===== config.mk =====
export PLATFORM = asap7
export DESIGN_NAME = fetch_unit
export DESIGN_NICKNAME = d
export VERILOG_FILES = /design/src/rtl/cpu_pkg.sv /design/src/rtl/add.sv /design/src/rtl/opcode_dec.sv /design/src/rtl/se.sv /design/src/rtl/fetch_unit.sv
export SDC_FILE = /design/constraint.sdc
export NUM_CORES = 1
export LEC_CHECK = 0
export BUFFER_PORTS_ARGS = -buffer_cell BUFx3_ASAP7_75t_R
export CAP_MARGIN = 20
export CORE_AREA = 1 1 17.5 17.7
export CORNER = TC
export CTS_CLUSTER_DIAMETER = 50
export DETAILED_ROUTE_END_ITERATION = 8
export DIE_AREA = 0 0 18.5 18.7
export PLACE_DENSITY_LB_ADDON = 0.3
export SKIP_CTS_REPAIR_TIMING = 1
export SLEW_MARGIN = 20
export SYNTH_ARGS = -nofsm -noshare
export SYNTH_HDL_FRONTEND = slang
export SYNTH_SLANG_ARGS = --single-unit

===== constraint.sdc =====
# times in ps, capacitances in fF
create_clock -name clk -period 870 [get_ports clk]
set_clock_uncertainty 15 [all_clocks]
set_input_delay 43.5 -clock clk [delete_from_list [all_inputs] [get_ports clk]]
set_output_delay 43.5 -clock clk [all_outputs]
set_load 1 [all_outputs]

===== src/rtl/cpu_pkg.sv =====
// Shared LEGv8 pipeline definitions: widths, reset PC, opcode class codes
// and the top-bit match patterns used by the front-end pre-decoder.
package cpu_pkg;

  localparam int PC_W    = 64;
  localparam int INSTR_W = 32;

  localparam logic [63:0] RESET_PC = 64'd0;

  typedef enum logic [3:0] {
    OP_PC_INIT = 4'd0,
    OP_ADDI    = 4'd1,
    OP_ADDS    = 4'd2,
    OP_BLT     = 4'd3,
    OP_B       = 4'd4,
    OP_CBZ     = 4'd5,
    OP_LDUR    = 4'd6,
    OP_LSL     = 4'd7,
    OP_LSR     = 4'd8,
    OP_MUL     = 4'd9,
    OP_STUR    = 4'd10,
    OP_SUBS    = 4'd11,
    OP_INV     = 4'd12
  } opclass_t;

  localparam logic [5:0]  PAT_B        = 6'b000101;
  localparam logic [7:0]  PAT_BLT      = 8'b01010100;
  localparam logic [4:0]  PAT_BLT_COND = 5'b01011;
  localparam logic [7:0]  PAT_CBZ      = 8'b10110100;
  localparam logic [9:0]  PAT_ADDI     = 10'b1001000100;
  localparam logic [10:0] PAT_ADDS     = 11'b10101011000;
  localparam logic [10:0] PAT_SUBS     = 11'b11101011000;
  localparam logic [10:0] PAT_LDUR     = 11'b11111000010;
  localparam logic [10:0] PAT_STUR     = 11'b11111000000;
  localparam logic [10:0] PAT_LSL      = 11'b11010011011;
  localparam logic [10:0] PAT_LSR      = 11'b11010011010;
  localparam logic [10:0] PAT_MUL      = 11'b10011011000;

endpackage


===== src/rtl/add.sv =====
// Plain W-bit adder; the carry out is discarded so sums wrap modulo 2^W.
module add #(
  parameter int W = 64
) (
  input  logic [W-1:0] a,
  input  logic [W-1:0] b,
  output logic [W-1:0] sum
);

  assign sum = a + b;

endmodule


===== src/rtl/opcode_dec.sv =====
// Maps an RF-stage instruction word to its 4-bit opcode class.
// Patterns are tried in a fixed order; an empty slot always decodes as INV.
module opcode_dec
  import cpu_pkg::*;
(
  input  logic [31:0] instr,
  input  logic        valid,
  output logic [3:0]  opcode
);

  // Operand fields play no part in classification.
  logic unused_fields;
  assign unused_fields = ^instr[20:5];

  // Priority match of the leading opcode bits
  always_comb begin
    opcode = OP_INV;
    if (!valid) begin
      opcode = OP_INV;
    end else if (instr[31:26] == PAT_B) begin
      opcode = OP_B;
    end else if ((instr[31:24] == PAT_BLT) && (instr[4:0] == PAT_BLT_COND)) begin
      opcode = OP_BLT;
    end else if (instr[31:24] == PAT_CBZ) begin
      opcode = OP_CBZ;
    end else if (instr[31:22] == PAT_ADDI) begin
      opcode = OP_ADDI;
    end else if (instr[31:21] == PAT_ADDS) begin
      opcode = OP_ADDS;
    end else if (instr[31:21] == PAT_SUBS) begin
      opcode = OP_SUBS;
    end else if (instr[31:21] == PAT_LDUR) begin
      opcode = OP_LDUR;
    end else if (instr[31:21] == PAT_STUR) begin
      opcode = OP_STUR;
    end else if (instr[31:21] == PAT_LSL) begin
      opcode = OP_LSL;
    end else if (instr[31:21] == PAT_LSR) begin
      opcode = OP_LSR;
    end else if (instr[31:21] == PAT_MUL) begin
      opcode = OP_MUL;
    end else begin
      opcode = OP_INV;
    end
  end

endmodule


===== src/rtl/se.sv =====
// Sign extender: replicates the top bit of a W-bit field up to OUT_W bits.
module se #(
  parameter int W     = 19,
  parameter int OUT_W = 64
) (
  input  logic [W-1:0]     din,
  output logic [OUT_W-1:0] dout
);

  assign dout = {{(OUT_W - W){din[W-1]}}, din};

endmodule


===== src/rtl/fetch_unit.sv =====
// LEGv8 instruction fetch with one-instruction branch delay slot and the
// IF/RF pipeline register, plus opcode-class and branch-immediate pre-decode.
module fetch_unit
  import cpu_pkg::*;
#(
  parameter int PC_W    = 64,
  parameter int INSTR_W = 32
) (
  input  logic               clk,
  input  logic               reset,
  input  logic               stall,
  input  logic               br_taken,
  input  logic [PC_W-1:0]    pc_br,
  output logic [PC_W-1:0]    imem_addr,
  input  logic [INSTR_W-1:0] imem_data,
  output logic [PC_W-1:0]    pc_out,
  output logic [INSTR_W-1:0] instr_rf,
  output logic [3:0]         opcode,
  output logic [PC_W-1:0]    imm19,
  output logic [PC_W-1:0]    imm26,
  output logic               valid_rf
);

  localparam logic [PC_W-1:0] PC_STEP = PC_W'(4);
  localparam logic [PC_W-1:0] PC_RST  = PC_W'(RESET_PC);

  logic [PC_W-1:0] pc;
  logic [PC_W-1:0] pc_plus4;

  add #(.W(PC_W)) u_pc_inc (
    .a   (pc),
    .b   (PC_STEP),
    .sum (pc_plus4)
  );

  // PC and IF/RF register; the word fetched alongside a taken branch is the
  // delay slot and is loaded normally, so there is no flush path.
  always_ff @(posedge clk) begin
    if (reset) begin
      pc       <= PC_RST;
      pc_out   <= {PC_W{1'b0}};
      instr_rf <= {INSTR_W{1'b0}};
      valid_rf <= 1'b0;
    end else if (stall) begin
      pc       <= pc;
      pc_out   <= pc_out;
      instr_rf <= instr_rf;
      valid_rf <= valid_rf;
    end else begin
      pc       <= br_taken ? pc_br : pc_plus4;
      pc_out   <= pc;
      instr_rf <= imem_data;
      valid_rf <= 1'b1;
    end
  end

  assign imem_addr = pc;

  opcode_dec u_dec (
    .instr  (instr_rf[31:0]),
    .valid  (valid_rf),
    .opcode (opcode)
  );

  se #(.W(19), .OUT_W(PC_W)) u_se19 (
    .din  (instr_rf[23:5]),
    .dout (imm19)
  );

  se #(.W(26), .OUT_W(PC_W)) u_se26 (
    .din  (instr_rf[25:0]),
    .dout (imm26)
  );

endmodule


* Word-level counts from Yosys, hierarchy flattened
Index checks and enable logic that the tools add are counted.
** Word-level totals
- Input port bits :: 100
- Word-level logic and storage cells :: 31
- Output and inout bits :: 293
- Register bits :: 161
** Cells by class
- Reduce and logical (&&, ||, !) cells :: 1
- Eq/ne operators :: 12
- Add/subtract/negate cells :: 1
- Multiplexer cells :: 13
** Operators by type and width (count)
- $eq 11x11->1 const B :: 7
- $add 64x3->64 const B :: 1
- $mux 64 :: 1
- $mux 4 :: 11
- $eq 10x10->1 const B :: 1
- $eq 8x7->1 const B :: 1
- $eq 8x8->1 const B :: 1
- $eq 6x3->1 const B :: 1
- $eq 5x4->1 const B :: 1
- $mux 3 :: 1
- $logic_and 1x1->1 :: 1

* Depth between registers and ports, before layout
Gate-level depths: netlist of the first run.
- Word-level depth :: 13
- Depth in mapped cells :: 8
- Gate-level depth less buffers :: 6

* Cells and area by module
A second synthesis of the first run with hierarchy kept.
** Second synthesis, totals
- Cells, all modules :: 1758
- Area, all modules :: 201.656 sq um
** By module, submodules not included
- fetch_unit :: cells each 841, area each 104.816 sq um, seq. area each 46.948 sq um, times used 1
- add :: cells each 737, area each 82.698 sq um, seq. area each 0.000 sq um, times used 1
- se :: cells each 64, area each 4.666 sq um, seq. area each 0.000 sq um, times used 2
- opcode_dec :: cells each 52, area each 4.811 sq um, seq. area each 0.000 sq um, times used 1

* Least setup slack after synthesis of the first run
Ideal clock, no wire load.
- Path type :: reg-to-output
- From :: reg instr_rf[23]
- To :: out opcode[3]
- Arrival time :: 344.9 ps
- Stages on the path, launching flop included :: 7
- Path slack :: 466.6 ps
- Buffers on the path :: 0
- Cell sequence :: DFFHQNx1 -> INVx1 -> OR3x1 -> OR5x1 -> OA21x2 -> OA21x2 -> AO21x1
** Between the ends
- Longest elaborated chain between the ends :: 11
- Elaborated cells between the ends (all ways) :: 16
** RTL lines
- start, declared :: RTL line fetch_unit.sv:17 : output logic [INSTR_W-1:0] instr_rf,
- start signal, assigned :: RTL line fetch_unit.sv:42 : instr_rf <= {INSTR_W{1'b0}};
- start signal, assigned :: RTL line fetch_unit.sv:47 : instr_rf <= instr_rf;
- start signal, assigned :: RTL line fetch_unit.sv:52 : instr_rf <= imem_data;
- $eq 11x11->1 :: RTL line opcode_dec.sv:36 : end else if (instr[31:21] == PAT_LSL) begin
- $mux 4 :: RTL line opcode_dec.sv:36
- $mux 4 :: RTL line opcode_dec.sv:34 : end else if (instr[31:21] == PAT_STUR) begin
- $mux 4 :: RTL line opcode_dec.sv:32 : end else if (instr[31:21] == PAT_LDUR) begin
- $mux 4 :: RTL line opcode_dec.sv:30 : end else if (instr[31:21] == PAT_SUBS) begin
- $mux 4 :: RTL line opcode_dec.sv:28 : end else if (instr[31:21] == PAT_ADDS) begin
- $mux 4 (*) :: RTL line opcode_dec.sv:26 : end else if (instr[31:22] == PAT_ADDI) begin
- $mux 4 (*) :: RTL line opcode_dec.sv:24 : end else if (instr[31:24] == PAT_CBZ) begin
- $mux 4 (*) :: RTL line opcode_dec.sv:22 : end else if ((instr[31:24] == PAT_BLT) && (instr[4:0] == PAT_BLT_COND)) begin
- $mux 4 (*) :: RTL line opcode_dec.sv:20 : end else if (instr[31:26] == PAT_B) begin
- $mux 4 (*) :: RTL line opcode_dec.sv:18 : if (!valid) begin
- end, declared :: RTL line fetch_unit.sv:18 : output logic [3:0] opcode,
Every way passes the cells marked *; elsewhere a longest branch is shown, timed or not.

* Worst setup path after layout of the first run
- From :: reg pc[5], in the netlist imem_addr[5]
- To :: reg pc[46], in the netlist imem_addr[46]
** Between the ends
- Longest elaborated chain between the ends :: 2
** RTL lines
- start, declared :: RTL line fetch_unit.sv:27 : logic [PC_W-1:0] pc;
- start signal, assigned :: RTL line fetch_unit.sv:45 : pc <= pc;
- start signal, assigned :: RTL line fetch_unit.sv:50 : pc <= br_taken ? pc_br : pc_plus4;
- $add 64x3->64 :: RTL line add.sv:10 : assign sum = a + b;
- $mux 64 :: RTL line fetch_unit.sv:50
No other way between the ends.
A chain may end at the register's enable or synchronous reset.

==> reports/metrics.yaml, run 1 <==
worst-endpoint-arrival_ps: 516
timing.setup.critical_path_class: "reg2reg"
worst_ir_drop_vdd_uv: 1800
dr_total_vias: 11969
clk_pin_slew_worst_paths_ps: 18
port-buffer-count: 392
hold_class: "in2reg"
netlist_top_cells_area: "DFFHQNx1_ASAP7_75t_R, BUFx2_ASAP7_75t_R, OA211x2_ASAP7_75t_R"
clk_path_buf_depth: 2
sw_share_pct: 27.2
yosys.area.top_type_share_pct: 34.6
grt_max_degree: 119
drtAntennaViolNets: 0
drt_first_iter_violations: 251
setup_viol_count_final: 0
post_synthesis_area_per_instance_um2: 0.115
final_layout_size_suffix_gt1_share_pct: 51.2
worst-endpoint-required_ps: 927
synth_cells: 1181
ioPinCount: 393
sum_of_negative_setup_slack_ps: 0
clock.fmax_mhz: 2180
floorplan.initialDensity_pct: 50.0
drv_cap: 0
p_clk_share_pct: 39.0
seq_cells_post_synth: 161
power_frac_seq_pct: 39.7
crit_buf_inv: 1
grt_pass1_vias: 10317
sink_count_of_the_clock_tree: 161
run_status: "complete, but fails checks"
highest_layer: "M5"
final.min_clock_period_ps: 459
worst_slew_pin_slew_ps: 236
drt_pass1_iterations: 4
drv_slew: 0
fin_worst_hold_slack_ps: -2.98
die_area_um2: 346
critical_path.startpoint_type: "flop"
die-height_um: 18.7
cts_buffers: 17
fin_nets: 1637
internal-power_mw: 0.452
r2r_end: "imem_addr[46]"
synth_area_leader_cell: "DFFHQNx1_ASAP7_75t_R"
wire_length_of_the_first_global_routing_pass_um: 5400
crit_path_frequent_cell: "OR4x1_ASAP7_75t_R"
worst_slew_margin_rel_pct: 26.2
totalWireLength_um: 3640
r2r_slack_ps: 411
antenna_cells_inserted: 0
grt_usage_pct: 12.0
timing.critical_path.from: "imem_addr[5]"
via_per_inst: 7.16
stdcell_count: 1672
critPathTopFamily: "simple AND/OR/NAND/NOR gates"
cp_max_fo: 13
ys_types: 31
endpoint_kind: "flop"
power_density_mw_per_mm2: 3490
cts.htree.levels: 4
route.detailed.wl_per_inst_um: 2.18
worst_path_max_delay_cell: "OR4x1_ASAP7_75t_R"
worst_path_largest_cell_delay_ps: 90
fin_crit_sh_pct: 52.8
synth-seq-area-share_pct: 34.6
p_leak_nw: 169
gr-total-overflow: 0
tritoncts: "built"
postSynth.asyncResetShare_pct: 0
yosys_warnings: 1
mappedNetlistNets: 1281
grt_setup_unrepaired: "no"
synth_area_um2: 136
hpwlAfterDp_um: 2640
power.switching_mw: 0.169
critPathCapture: "imem_addr[46]"
wl_m2_um: 1270
worst_r2r_path_depth: 7
clock-root-buffer: "BUFx4_ASAP7_75t_R"
num_rows: 61
synth_flop_cell: "DFFHQNx1_ASAP7_75t_R"
detailroute.wirelength.m4_um: 489
regToRegStartpoint: "imem_addr[5]"
drc: 0
comb_power_share_pct: 21.3
dieWidth_um: 18.5
wl_m3_um: 1740
placed_cells: 1499
finalWeightedCongestion: 0.566
worstSkewPairLatency_ps: 87
hold_viol: 1
area_growth_syn_to_fin_pct: 31.2
violated_checks: "hold timing"
timing.critical_path.depth: 7
critical_path.cell_chain: "OR5x1 -> OR4x1 -> OR4x1 -> OR2x2 -> OA222x2 -> AOI21x1 -> BUFx2"
core_region_area_um2: 271
## per-layer routing
metal  vias up  global-route usage [%]
M1        4622                       -
M2        6208                    25.8
M3         954                    23.6
M4         185                    5.69
M5           0                    3.43
M6           0                       0
M7           -                       0
## stage by stage
stage / utilization (%) / cell area [µm²] / setup WS, ps / power, mW
6_report: 65.6 / 178 / 411 / 0.621
5_1_grt: 65.6 / 178 / 404 / 0.635
4_1_cts: 61.7 / 167 / 424 / 0.611
3_5_place_dp: 58.8 / 160 / 430 / 0.375
3_3_place_gp: 58.8 / 160 / 436 / 0.374
2_1_floorplan: - / 136 / 467 / 0.331
## state kept, by name (all words and copies together) (netlist names)
register   flops
imem_addr     64
valid_rf       1
instr_rf      32
pc_out        64
## worst min-delay path by stage
| stage | slack [ps] | cells after the start | startpoint | endpoint |
|---|---|---|---|---|
| 2_1_floorplan | 43 | 2 | pc_br[29] | imem_addr[29] |
| 3_3_place_gp | 55 | 1 | imem_addr[2] | imem_addr[2] |
| 3_5_place_dp | 55 | 1 | imem_addr[2] | imem_addr[2] |
| 4_1_cts | -32 | 3 | pc_br[36] | imem_addr[36] |
| 5_1_grt | -0.2 | 5 | pc_br[2] | imem_addr[2] |
| 6_report | -3 | 2 | reset | imem_addr[25] |
## cells in the mapped netlist (all sizes together), types with 2 or more instances
cell type,number
DFFHQN,161
OA21,32
AOI21,36
AOI211,6
NOR2,16
AO21,65
AO221,11
AO32,7
AND5,2
XNOR2,2
AO22,7
NOR3,3
INV,181
AND4,8
OR3,47
AND3,10
OAI21,14
AOI221,9
OR4,50
NAND2,105
OA211,116
AND2,11
BUF,202
OR5,20
OR2,55
## worst reg2reg max path: stages (launching register included)
cell                  delay (ps)
DFFHQNx1_ASAP7_75t_R          67
OR5x1_ASAP7_75t_R             68
OR4x1_ASAP7_75t_R             77
OR4x1_ASAP7_75t_R             93
OR2x2_ASAP7_75t_R             54
OA222x2_ASAP7_75t_R           36
AOI21x1_ASAP7_75t_R           13
BUFx2_ASAP7_75t_R             24
## final cells by class
cell class                      instances  area (µm²)
Fill cell                            1373        93.2
Clock buffer                           23        5.53
Sequential cell                       161        46.9
Inverter                              181        7.98
Tap cell                              122        3.56
Clock inverter                          9        2.26
Timing Repair Buffer                  539        45.7
Multi-Input combinational cell        637        66.1
## cell families after synthesis
group | share of synthesized area [%]
AOI/OAI and AO/OA | 26.0
xor gates and xnor gates | 0.236
buffers and inverters | 16.7
DFF | 34.6
and+or+nand+nor | 22.5
## placed cells by master, fill, tap and decap left out, types with 2 or more instances in the layout
cell type / count
AND2x2_ASAP7_75t_R: 11
AND3x1_ASAP7_75t_R: 10
AND4x1_ASAP7_75t_R: 8
AND5x1_ASAP7_75t_R: 2
AO21x1_ASAP7_75t_R: 65
AO221x1_ASAP7_75t_R: 11
AO22x1_ASAP7_75t_R: 7
AO32x1_ASAP7_75t_R: 7
AOI211x1_ASAP7_75t_R: 6
AOI21x1_ASAP7_75t_R: 36
AOI221x1_ASAP7_75t_R: 9
BUFx10_ASAP7_75t_R: 18
BUFx16f_ASAP7_75t_R: 2
BUFx2_ASAP7_75t_R: 139
BUFx24_ASAP7_75t_R: 4
BUFx3_ASAP7_75t_R: 396
BUFx6f_ASAP7_75t_R: 2
CKINVDCx5p33_ASAP7_75t_R: 6
DFFHQNx1_ASAP7_75t_R: 161
INVx1_ASAP7_75t_R: 178
INVx2_ASAP7_75t_R: 2
INVx3_ASAP7_75t_R: 2
NAND2x1_ASAP7_75t_R: 105
NOR2x1_ASAP7_75t_R: 16
NOR3x1_ASAP7_75t_R: 3
OA211x2_ASAP7_75t_R: 116
OA21x2_ASAP7_75t_R: 32
OAI21x1_ASAP7_75t_R: 14
OR2x2_ASAP7_75t_R: 55
OR3x1_ASAP7_75t_R: 47
OR4x1_ASAP7_75t_R: 50
OR5x1_ASAP7_75t_R: 20
XNOR2x2_ASAP7_75t_R: 2
## power groups by stage
| stage | logic (mW) | clock network [mW] | registers [mW] |
|---|---|---|---|
| global placement | 0.120 | 0 | 0.254 |
| detailed placement | 0.121 | 0 | 0.254 |
| global route | 0.139 | 0.249 | 0.248 |
| finish | 0.132 | 0.242 | 0.247 |
| CTS | 0.121 | 0.242 | 0.247 |
| floorplan | 0.0788 | 0 | 0.252 |
No activity file was read; power rests on OpenSTA's default activity.
==> inputs of run 2 (changes only) <==
--- a/config.mk
+++ b/config.mk
@@ -5,13 +5,14 @@
 export SDC_FILE = /design/constraint.sdc
 export NUM_CORES = 1
 export LEC_CHECK = 0
+export ABC_AREA = 1
 export BUFFER_PORTS_ARGS = -buffer_cell BUFx3_ASAP7_75t_R
 export CAP_MARGIN = 20
-export CORE_AREA = 1 1 17.5 17.7
+export CORE_AREA = 1 1 18.5 18.7
 export CORNER = TC
 export CTS_CLUSTER_DIAMETER = 50
 export DETAILED_ROUTE_END_ITERATION = 8
-export DIE_AREA = 0 0 18.5 18.7
+export DIE_AREA = 0 0 19.5 19.7
 export PLACE_DENSITY_LB_ADDON = 0.3
 export SKIP_CTS_REPAIR_TIMING = 1
 export SLEW_MARGIN = 20
==> constraint.sdc (replaced) <==
# times in ps, capacitances in fF
create_clock -name clk -period 480 [get_ports clk]
set_clock_uncertainty 15 [all_clocks]
set_input_delay 24 -clock clk [delete_from_list [all_inputs] [get_ports clk]]
set_output_delay 24 -clock clk [all_outputs]
set_load 1 [all_outputs]
==> run 2 against run 1 <==
Compared with the run above: the flow now finishes without violations; register-to-register slack worse by 270 ps; largest power group unchanged; via count is 14% higher; clock-buffer cell count is 1 lower; critical path type is now reg2out; global-route usage is 0.094 points lower; die area is 11% higher.
==> reports/metrics.yaml, run 2 <==
run_status: "completed"
critPathCapture: "opcode[3]"
ioPinCount: 393
yosys.area.top_type_share_pct: 30.5
worst_slew_margin_rel_pct: 15.0
drv_slew: 0
worst_path_largest_cell_delay_ps: 63
worst_ir_drop_vdd_uv: 2600
synth_cells: 1391
drtAntennaViolNets: 0
layout.filler_cells: 1516
r2r_slack_ps: 142
ys_top_cells_by_count: "OA21x2_ASAP7_75t_R, INVx1_ASAP7_75t_R, BUFx2_ASAP7_75t_R"
hpwlAfterDp_um: 3000
ys_types: 34
comb_power_share_pct: 26.7
synth-seq-area-share_pct: 30.5
grt_usage_pct: 11.9
floorplan.initialDensity_pct: 50.3
dr_total_vias: 13610
synth_area_um2: 154
p_leak_nw: 194
worst_r2r_path_depth: 10
layout.cells.most_common: "BUFx3_ASAP7_75t_R"
timing.critical_path.depth: 10
cts_buffers: 17
worst-endpoint-required_ps: 441
clk_pin_slew_worst_paths_ps: 18
setup_viol_count_final: 0
seq_cells_post_synth: 161
synth_area_leader_cell: "DFFHQNx1_ASAP7_75t_R"
crit_buf_inv: 4
finalWeightedCongestion: 0.573
endpoint_kind: "primary output"
mappedNetlistNets: 1491
worst_path_max_delay_cell: "DFFHQNx1_ASAP7_75t_R"
clock-root-buffer: "BUFx4_ASAP7_75t_R"
p_clk_share_pct: 34.8
worst_slew_pin_slew_ps: 272
dieWidth_um: 19.5
grt_setup_unrepaired: "no"
die_area_um2: 384
crit_path_frequent_cell: "INVx1_ASAP7_75t_R"
cp_max_fo: 4
fin_worst_hold_slack_ps: 2.44
timing.setup.critical_path_class: "reg2out"
power_density_mw_per_mm2: 5530
drt_pass1_iterations: 4
tritoncts: "built"
sum_of_negative_setup_slack_ps: 0
postSynth.asyncResetShare_pct: 0
drc: 0
port-buffer-count: 392
layout.area.seq_um2: 46.9
internal-power_mw: 0.823
hold_viol: 0
multiInputGateArea_um2: 82.2
hold_class: "in2reg"
final.min_clock_period_ps: 408
grt_pass1_vias: 11056
gr-total-overflow: 0
worstSkewPairLatency_ps: 89
drt_first_iter_violations: 232
most-common-layout-cells: "BUFx3_ASAP7_75t_R, BUFx2_ASAP7_75t_R, OA21x2_ASAP7_75t_R"
synth.most_common_cell: "OA21x2_ASAP7_75t_R"
die-height_um: 19.7
cts.htree.levels: 4
fin_crit_sh_pct: 85.0
via_per_inst: 6.49
final_layout_size_suffix_gt1_share_pct: 54.7
route.detailed.wl_per_inst_um: 2.00
critical_path.cell_chain: "INVx1 -> NAND2x1 -> NOR2x1 -> INVx1 -> OR4x2 -> OAI21x1 -> INVx1 -> NAND2x1 -> OAI21x1 -> BUFx3"
regToRegStartpoint: "imem_addr[2]"
sink_count_of_the_clock_tree: 161
worst-endpoint-arrival_ps: 369
power_frac_seq_pct: 38.5
critical_path.startpoint_type: "flop"
timing.critical_path.from: "instr_rf[24]"
clock.fmax_mhz: 2450
fin_nets: 2053
num_rows: 65
area_growth_syn_to_fin_pct: 36.7
netlist_top_cells_area: "DFFHQNx1_ASAP7_75t_R, OA21x2_ASAP7_75t_R, BUFx2_ASAP7_75t_R"
r2r_end: "imem_addr[43]"
synth_flop_cell: "DFFHQNx1_ASAP7_75t_R"
drv_cap: 0
placed_cells: 1728
critPathTopFamily: "simple AND/OR/NAND/NOR gates"
stdcell_count: 2096
core_region_area_um2: 306
clk_path_buf_depth: 2
wire_length_of_the_first_global_routing_pass_um: 5850
totalWireLength_um: 4190
sw_share_pct: 29.2
antenna_cells_inserted: 0
finalCoreUtilization_pct: 68.8
power.switching_mw: 0.340
yosys_warnings: 1
post_synthesis_area_per_instance_um2: 0.111
grt_max_degree: 97
## run 2: final cells by class
| class | instances | share of cell area (%) |
|---|---|---|
| Tap cell | 130 | 1.80 |
| Clock buffer | 22 | 2.26 |
| Sequential cell | 161 | 22.3 |
| Clock inverter | 10 | 1.16 |
| Inverter | 233 | 4.93 |
| Multi-Input combinational cell | 802 | 39.0 |
| Timing Repair Buffer | 738 | 28.5 |
## run 2: routing by layer
layer | wire length (µm) | vias up | share of wire, % | GRT usage, %
M1 | - | 5390 | - | -
M2 | 1510 | 7125 | 36 | 26.3
M3 | 2040 | 903 | 49 | 23.5
M4 | 475 | 192 | 11 | 4.82
M5 | 156 | 0 | 3.7 | 3.30
M6 | 0 | 0 | 0 | 0
M7 | 0 | - | 0 | 0
## run 2: how the worst min path moves through the flow
stage | startpoint | to | slack [ps] | depth (start not counted)
6_report | reset | imem_addr[16] | 2 | 5
5_1_grt | reset | imem_addr[20] | 2 | 5
4_1_cts | pc_br[30] | imem_addr[30] | -64 | 3
3_5_place_dp | pc_br[8] | imem_addr[8] | 35 | 3
3_3_place_gp | pc_br[8] | imem_addr[8] | 34 | 3
2_1_floorplan | pc_br[8] | imem_addr[8] | 17 | 2
## run 2: kinds of logic (layout without fill, tap and decap cells)
group	count (synthesis)	in the layout	synth area share (%)
flip-flops	161	161	30.5
buffers and inverters	428	1003	16.1
AO/OA/AOI/OAI	407	407	28.5
XOR/XNOR	4	4	0.426
AND/OR/NAND/NOR	391	391	24.5
## run 2: per-stage QoR
stage,setup slack (ps),total power [mW],area (µm²)
2_1_floorplan,135,0.633,154
3_3_place_gp,146,0.716,179
3_5_place_dp,145,0.718,179
4_1_cts,70.3,1.11,186
5_1_grt,58.0,1.19,211
6_report,71.8,1.16,211
## run 2: worst reg2reg max path, stage delays in order, from the launching register on
cell and delay, ps:
DFFHQNx1_ASAP7_75t_R 71, NOR2x2_ASAP7_75t_R 27, NAND2x2_ASAP7_75t_R 32, NOR2x2_ASAP7_75t_R 24, NAND2x2_ASAP7_75t_R 29, NOR2x1_ASAP7_75t_R 30
NAND2x1_ASAP7_75t_R 35, OAI21x1_ASAP7_75t_R 18, NAND3x1_ASAP7_75t_R 18, AOI21x1_ASAP7_75t_R 15, BUFx2_ASAP7_75t_R 21
## run 2: power by group through the flow
stage                     clock network [mW]  registers [mW]  logic (mW)
after detailed placement                   0           0.461       0.257
final                                  0.405           0.448       0.311
after floorplan                            0           0.458       0.175
after global routing                   0.419           0.448       0.324
after CTS                              0.407           0.448       0.258
after global placement                     0           0.461       0.255
==> inputs of run 3 (changes only) <==
--- a/config.mk
+++ b/config.mk
@@ -5,15 +5,14 @@
 export SDC_FILE = /design/constraint.sdc
 export NUM_CORES = 1
 export LEC_CHECK = 0
-export ABC_AREA = 1
-export BUFFER_PORTS_ARGS = -buffer_cell BUFx3_ASAP7_75t_R
+export BUFFER_PORTS_ARGS = -buffer_cell BUFx4_ASAP7_75t_R
 export CAP_MARGIN = 20
-export CORE_AREA = 1 1 18.5 18.7
+export CORE_AREA = 1 1 17.5 17.7
 export CORNER = TC
 export CTS_CLUSTER_DIAMETER = 50
 export DETAILED_ROUTE_END_ITERATION = 8
-export DIE_AREA = 0 0 19.5 19.7
-export PLACE_DENSITY_LB_ADDON = 0.3
+export DIE_AREA = 0 0 18.5 18.7
+export PLACE_DENSITY = 0.81
 export SKIP_CTS_REPAIR_TIMING = 1
 export SLEW_MARGIN = 20
 export SYNTH_ARGS = -nofsm -noshare
==> run 3 against run 2 <==
Compared with the run above: clock power up 1%; final cell count down 15%; power down 3.1%; global-route usage up 0.28 points; sequential power about the same; critical endpoint is now imem_addr[52]; critical path type is now reg2reg; die area down 9.9%; critical path depth down 3; first-iteration DRC count up 64%; hold slack better by 1.1 ps; fmax down 4.2%; worst setup slack worse by 18 ps; non-clock buffer count down 92; largest cell class unchanged.
==> reports/metrics.yaml, run 3 (same netlist as run 1, synthesis figures left out) <==
worst_slew_margin_rel_pct: 13.1
fin_nets: 1744
totalWireLength_um: 3870
core_region_area_um2: 271
placement_cell_area_um2: 166
run_status: "completed"
die_area_um2: 346
worstSkewPairLatency_ps: 87
timing.setup.critical_path_class: "reg2reg"
grt_usage_pct: 12.1
drv_slew: 0
power_frac_seq_pct: 39.7
pre_cts_ws_ps: 78.0
floorplan.initialDensity_pct: 50.0
dieWidth_um: 18.5
most-common-layout-cells: "BUFx4_ASAP7_75t_R, BUFx2_ASAP7_75t_R, INVx1_ASAP7_75t_R"
ioPinCount: 393
cts.htree.levels: 4
p_leak_nw: 185
worst_r2r_path_depth: 7
drc: 0
clock-root-buffer: "BUFx4_ASAP7_75t_R"
dr_total_vias: 12571
worst_slew_pin_slew_ps: 278
num_rows: 61
critical_path.startpoint_type: "flop"
sw_share_pct: 27.7
fin_crit_sh_pct: 88.8
gr-total-overflow: 0
clk_path_buf_depth: 2
drv_cap: 0
worst-endpoint-arrival_ps: 483
internal-power_mw: 0.815
via_per_inst: 7.07
power.switching_mw: 0.312
hold_class: "in2reg"
clk_pin_slew_worst_paths_ps: 18
die-height_um: 18.7
detailroute.wirelength.m4_um: 584
fin_worst_hold_slack_ps: 3.51
wire_length_of_the_first_global_routing_pass_um: 5450
area_growth_syn_to_fin_pct: 40.4
hold_viol: 0
p_clk_share_pct: 36.4
tritoncts: "built"
sum_of_negative_setup_slack_ps: 0
drtAntennaViolNets: 0
setup_viol_count_final: 0
sink_count_of_the_clock_tree: 161
drt_first_iter_violations: 380
timing.final.ws_setup_ps: 53.8
port-buffer-count: 392
wl_m2_um: 1300
route.detailed.wl_per_inst_um: 2.17
comb_power_share_pct: 23.9
cts_buffers: 17
final_layout_size_suffix_gt1_share_pct: 54.4
final.min_clock_period_ps: 426
holdPathStages: 6
finalWeightedCongestion: 0.589
layout.cells.most_common: "BUFx4_ASAP7_75t_R"
hpwlAfterDp_um: 2740
power_density_mw_per_mm2: 5910
post_layout_inst_area_um2: 191
grt_pass1_vias: 10410
cp_max_fo: 11
grt_max_degree: 117
grt_setup_unrepaired: "no"
worst-endpoint-required_ps: 537
endpoint_kind: "flop"
drt_pass1_iterations: 4
worst_ir_drop_vdd_uv: 2990
clock.fmax_mhz: 2350
wl_m3_um: 1840
antenna_cells_inserted: 0
-- run 3: cell types whose count changed in the layout (fill, tap and decap cells not counted), moves of 47 or more --
cell,delta
OA211x2_ASAP7_75t_R,+107
INVx1_ASAP7_75t_R,-47
OR2x2_ASAP7_75t_R,+52
NOR2x1_ASAP7_75t_R,-123
BUFx2_ASAP7_75t_R,-97
BUFx4_ASAP7_75t_R,+391
OA21x2_ASAP7_75t_R,-212
AOI21x1_ASAP7_75t_R,-78
AO21x1_ASAP7_75t_R,+49
BUFx3_ASAP7_75t_R,-388
-- run 3: critical path: stages, from the launching register on --
cell and delay, ps:
DFFHQNx1_ASAP7_75t_R 68, OR5x1_ASAP7_75t_R 68, OR4x1_ASAP7_75t_R 49, OR4x1_ASAP7_75t_R 79, OR2x2_ASAP7_75t_R 48, OR4x1_ASAP7_75t_R 45
AOI211x1_ASAP7_75t_R 17, BUFx2_ASAP7_75t_R 20
-- run 3: layout make-up --
| class | instances | area (µm²) |
|---|---|---|
| repair buffers | 646 | 59.1 |
| clock buffers | 22 | 4.86 |
| inverters | 181 | 7.98 |
| flip-flops and latches | 161 | 46.9 |
| multi-input cells | 637 | 66.1 |
| clock inverters | 10 | 2.03 |
| fillers | 1276 | 80.7 |
| well taps | 122 | 3.56 |
-- run 3: metal layers --
| layer | GRT usage [%] | vias to the layer above | share of wire, % |
|---|---|---|---|
| M1 | - | 4836 | - |
| M2 | 26.6 | 6448 | 34 |
| M3 | 23.1 | 1102 | 47 |
| M4 | 6.39 | 185 | 15 |
| M5 | 3.70 | 0 | 3.7 |
| M6 | 0 | 0 | 0 |
| M7 | 0 | - | 0 |
-- run 3: worst paths after layout --
| kind | start | to | slack (ps) |
|---|---|---|---|
| setup / recovery | imem_addr[5] | imem_addr[52] | 54 |
| hold / removal | pc_br[39] | imem_addr[39] | 4 |
| setup reg to reg | imem_addr[5] | imem_addr[52] | 54 |
| hold reg to reg | imem_addr[0] | pc_out[0] | 64 |
-- run 3: stage by stage --
step                      instances  total power [mW]  util (%)
after floorplan                1181             0.600         -
final                          1779              1.13      70.3
after global routing           1779              1.15      70.3
after CTS                      1538              1.09      63.7
after global placement         1506             0.693      61.2
after detailed placement       1506             0.695      61.2
-- run 3: power by group through the flow --
stage | sequential, mW | clock (mW) | combinational [mW]
2_1_floorplan | 0.457 | 0 | 0.143
3_3_place_gp | 0.460 | 0 | 0.233
3_5_place_dp | 0.461 | 0 | 0.234
4_1_cts | 0.447 | 0.411 | 0.235
5_1_grt | 0.448 | 0.423 | 0.281
6_report | 0.447 | 0.410 | 0.270
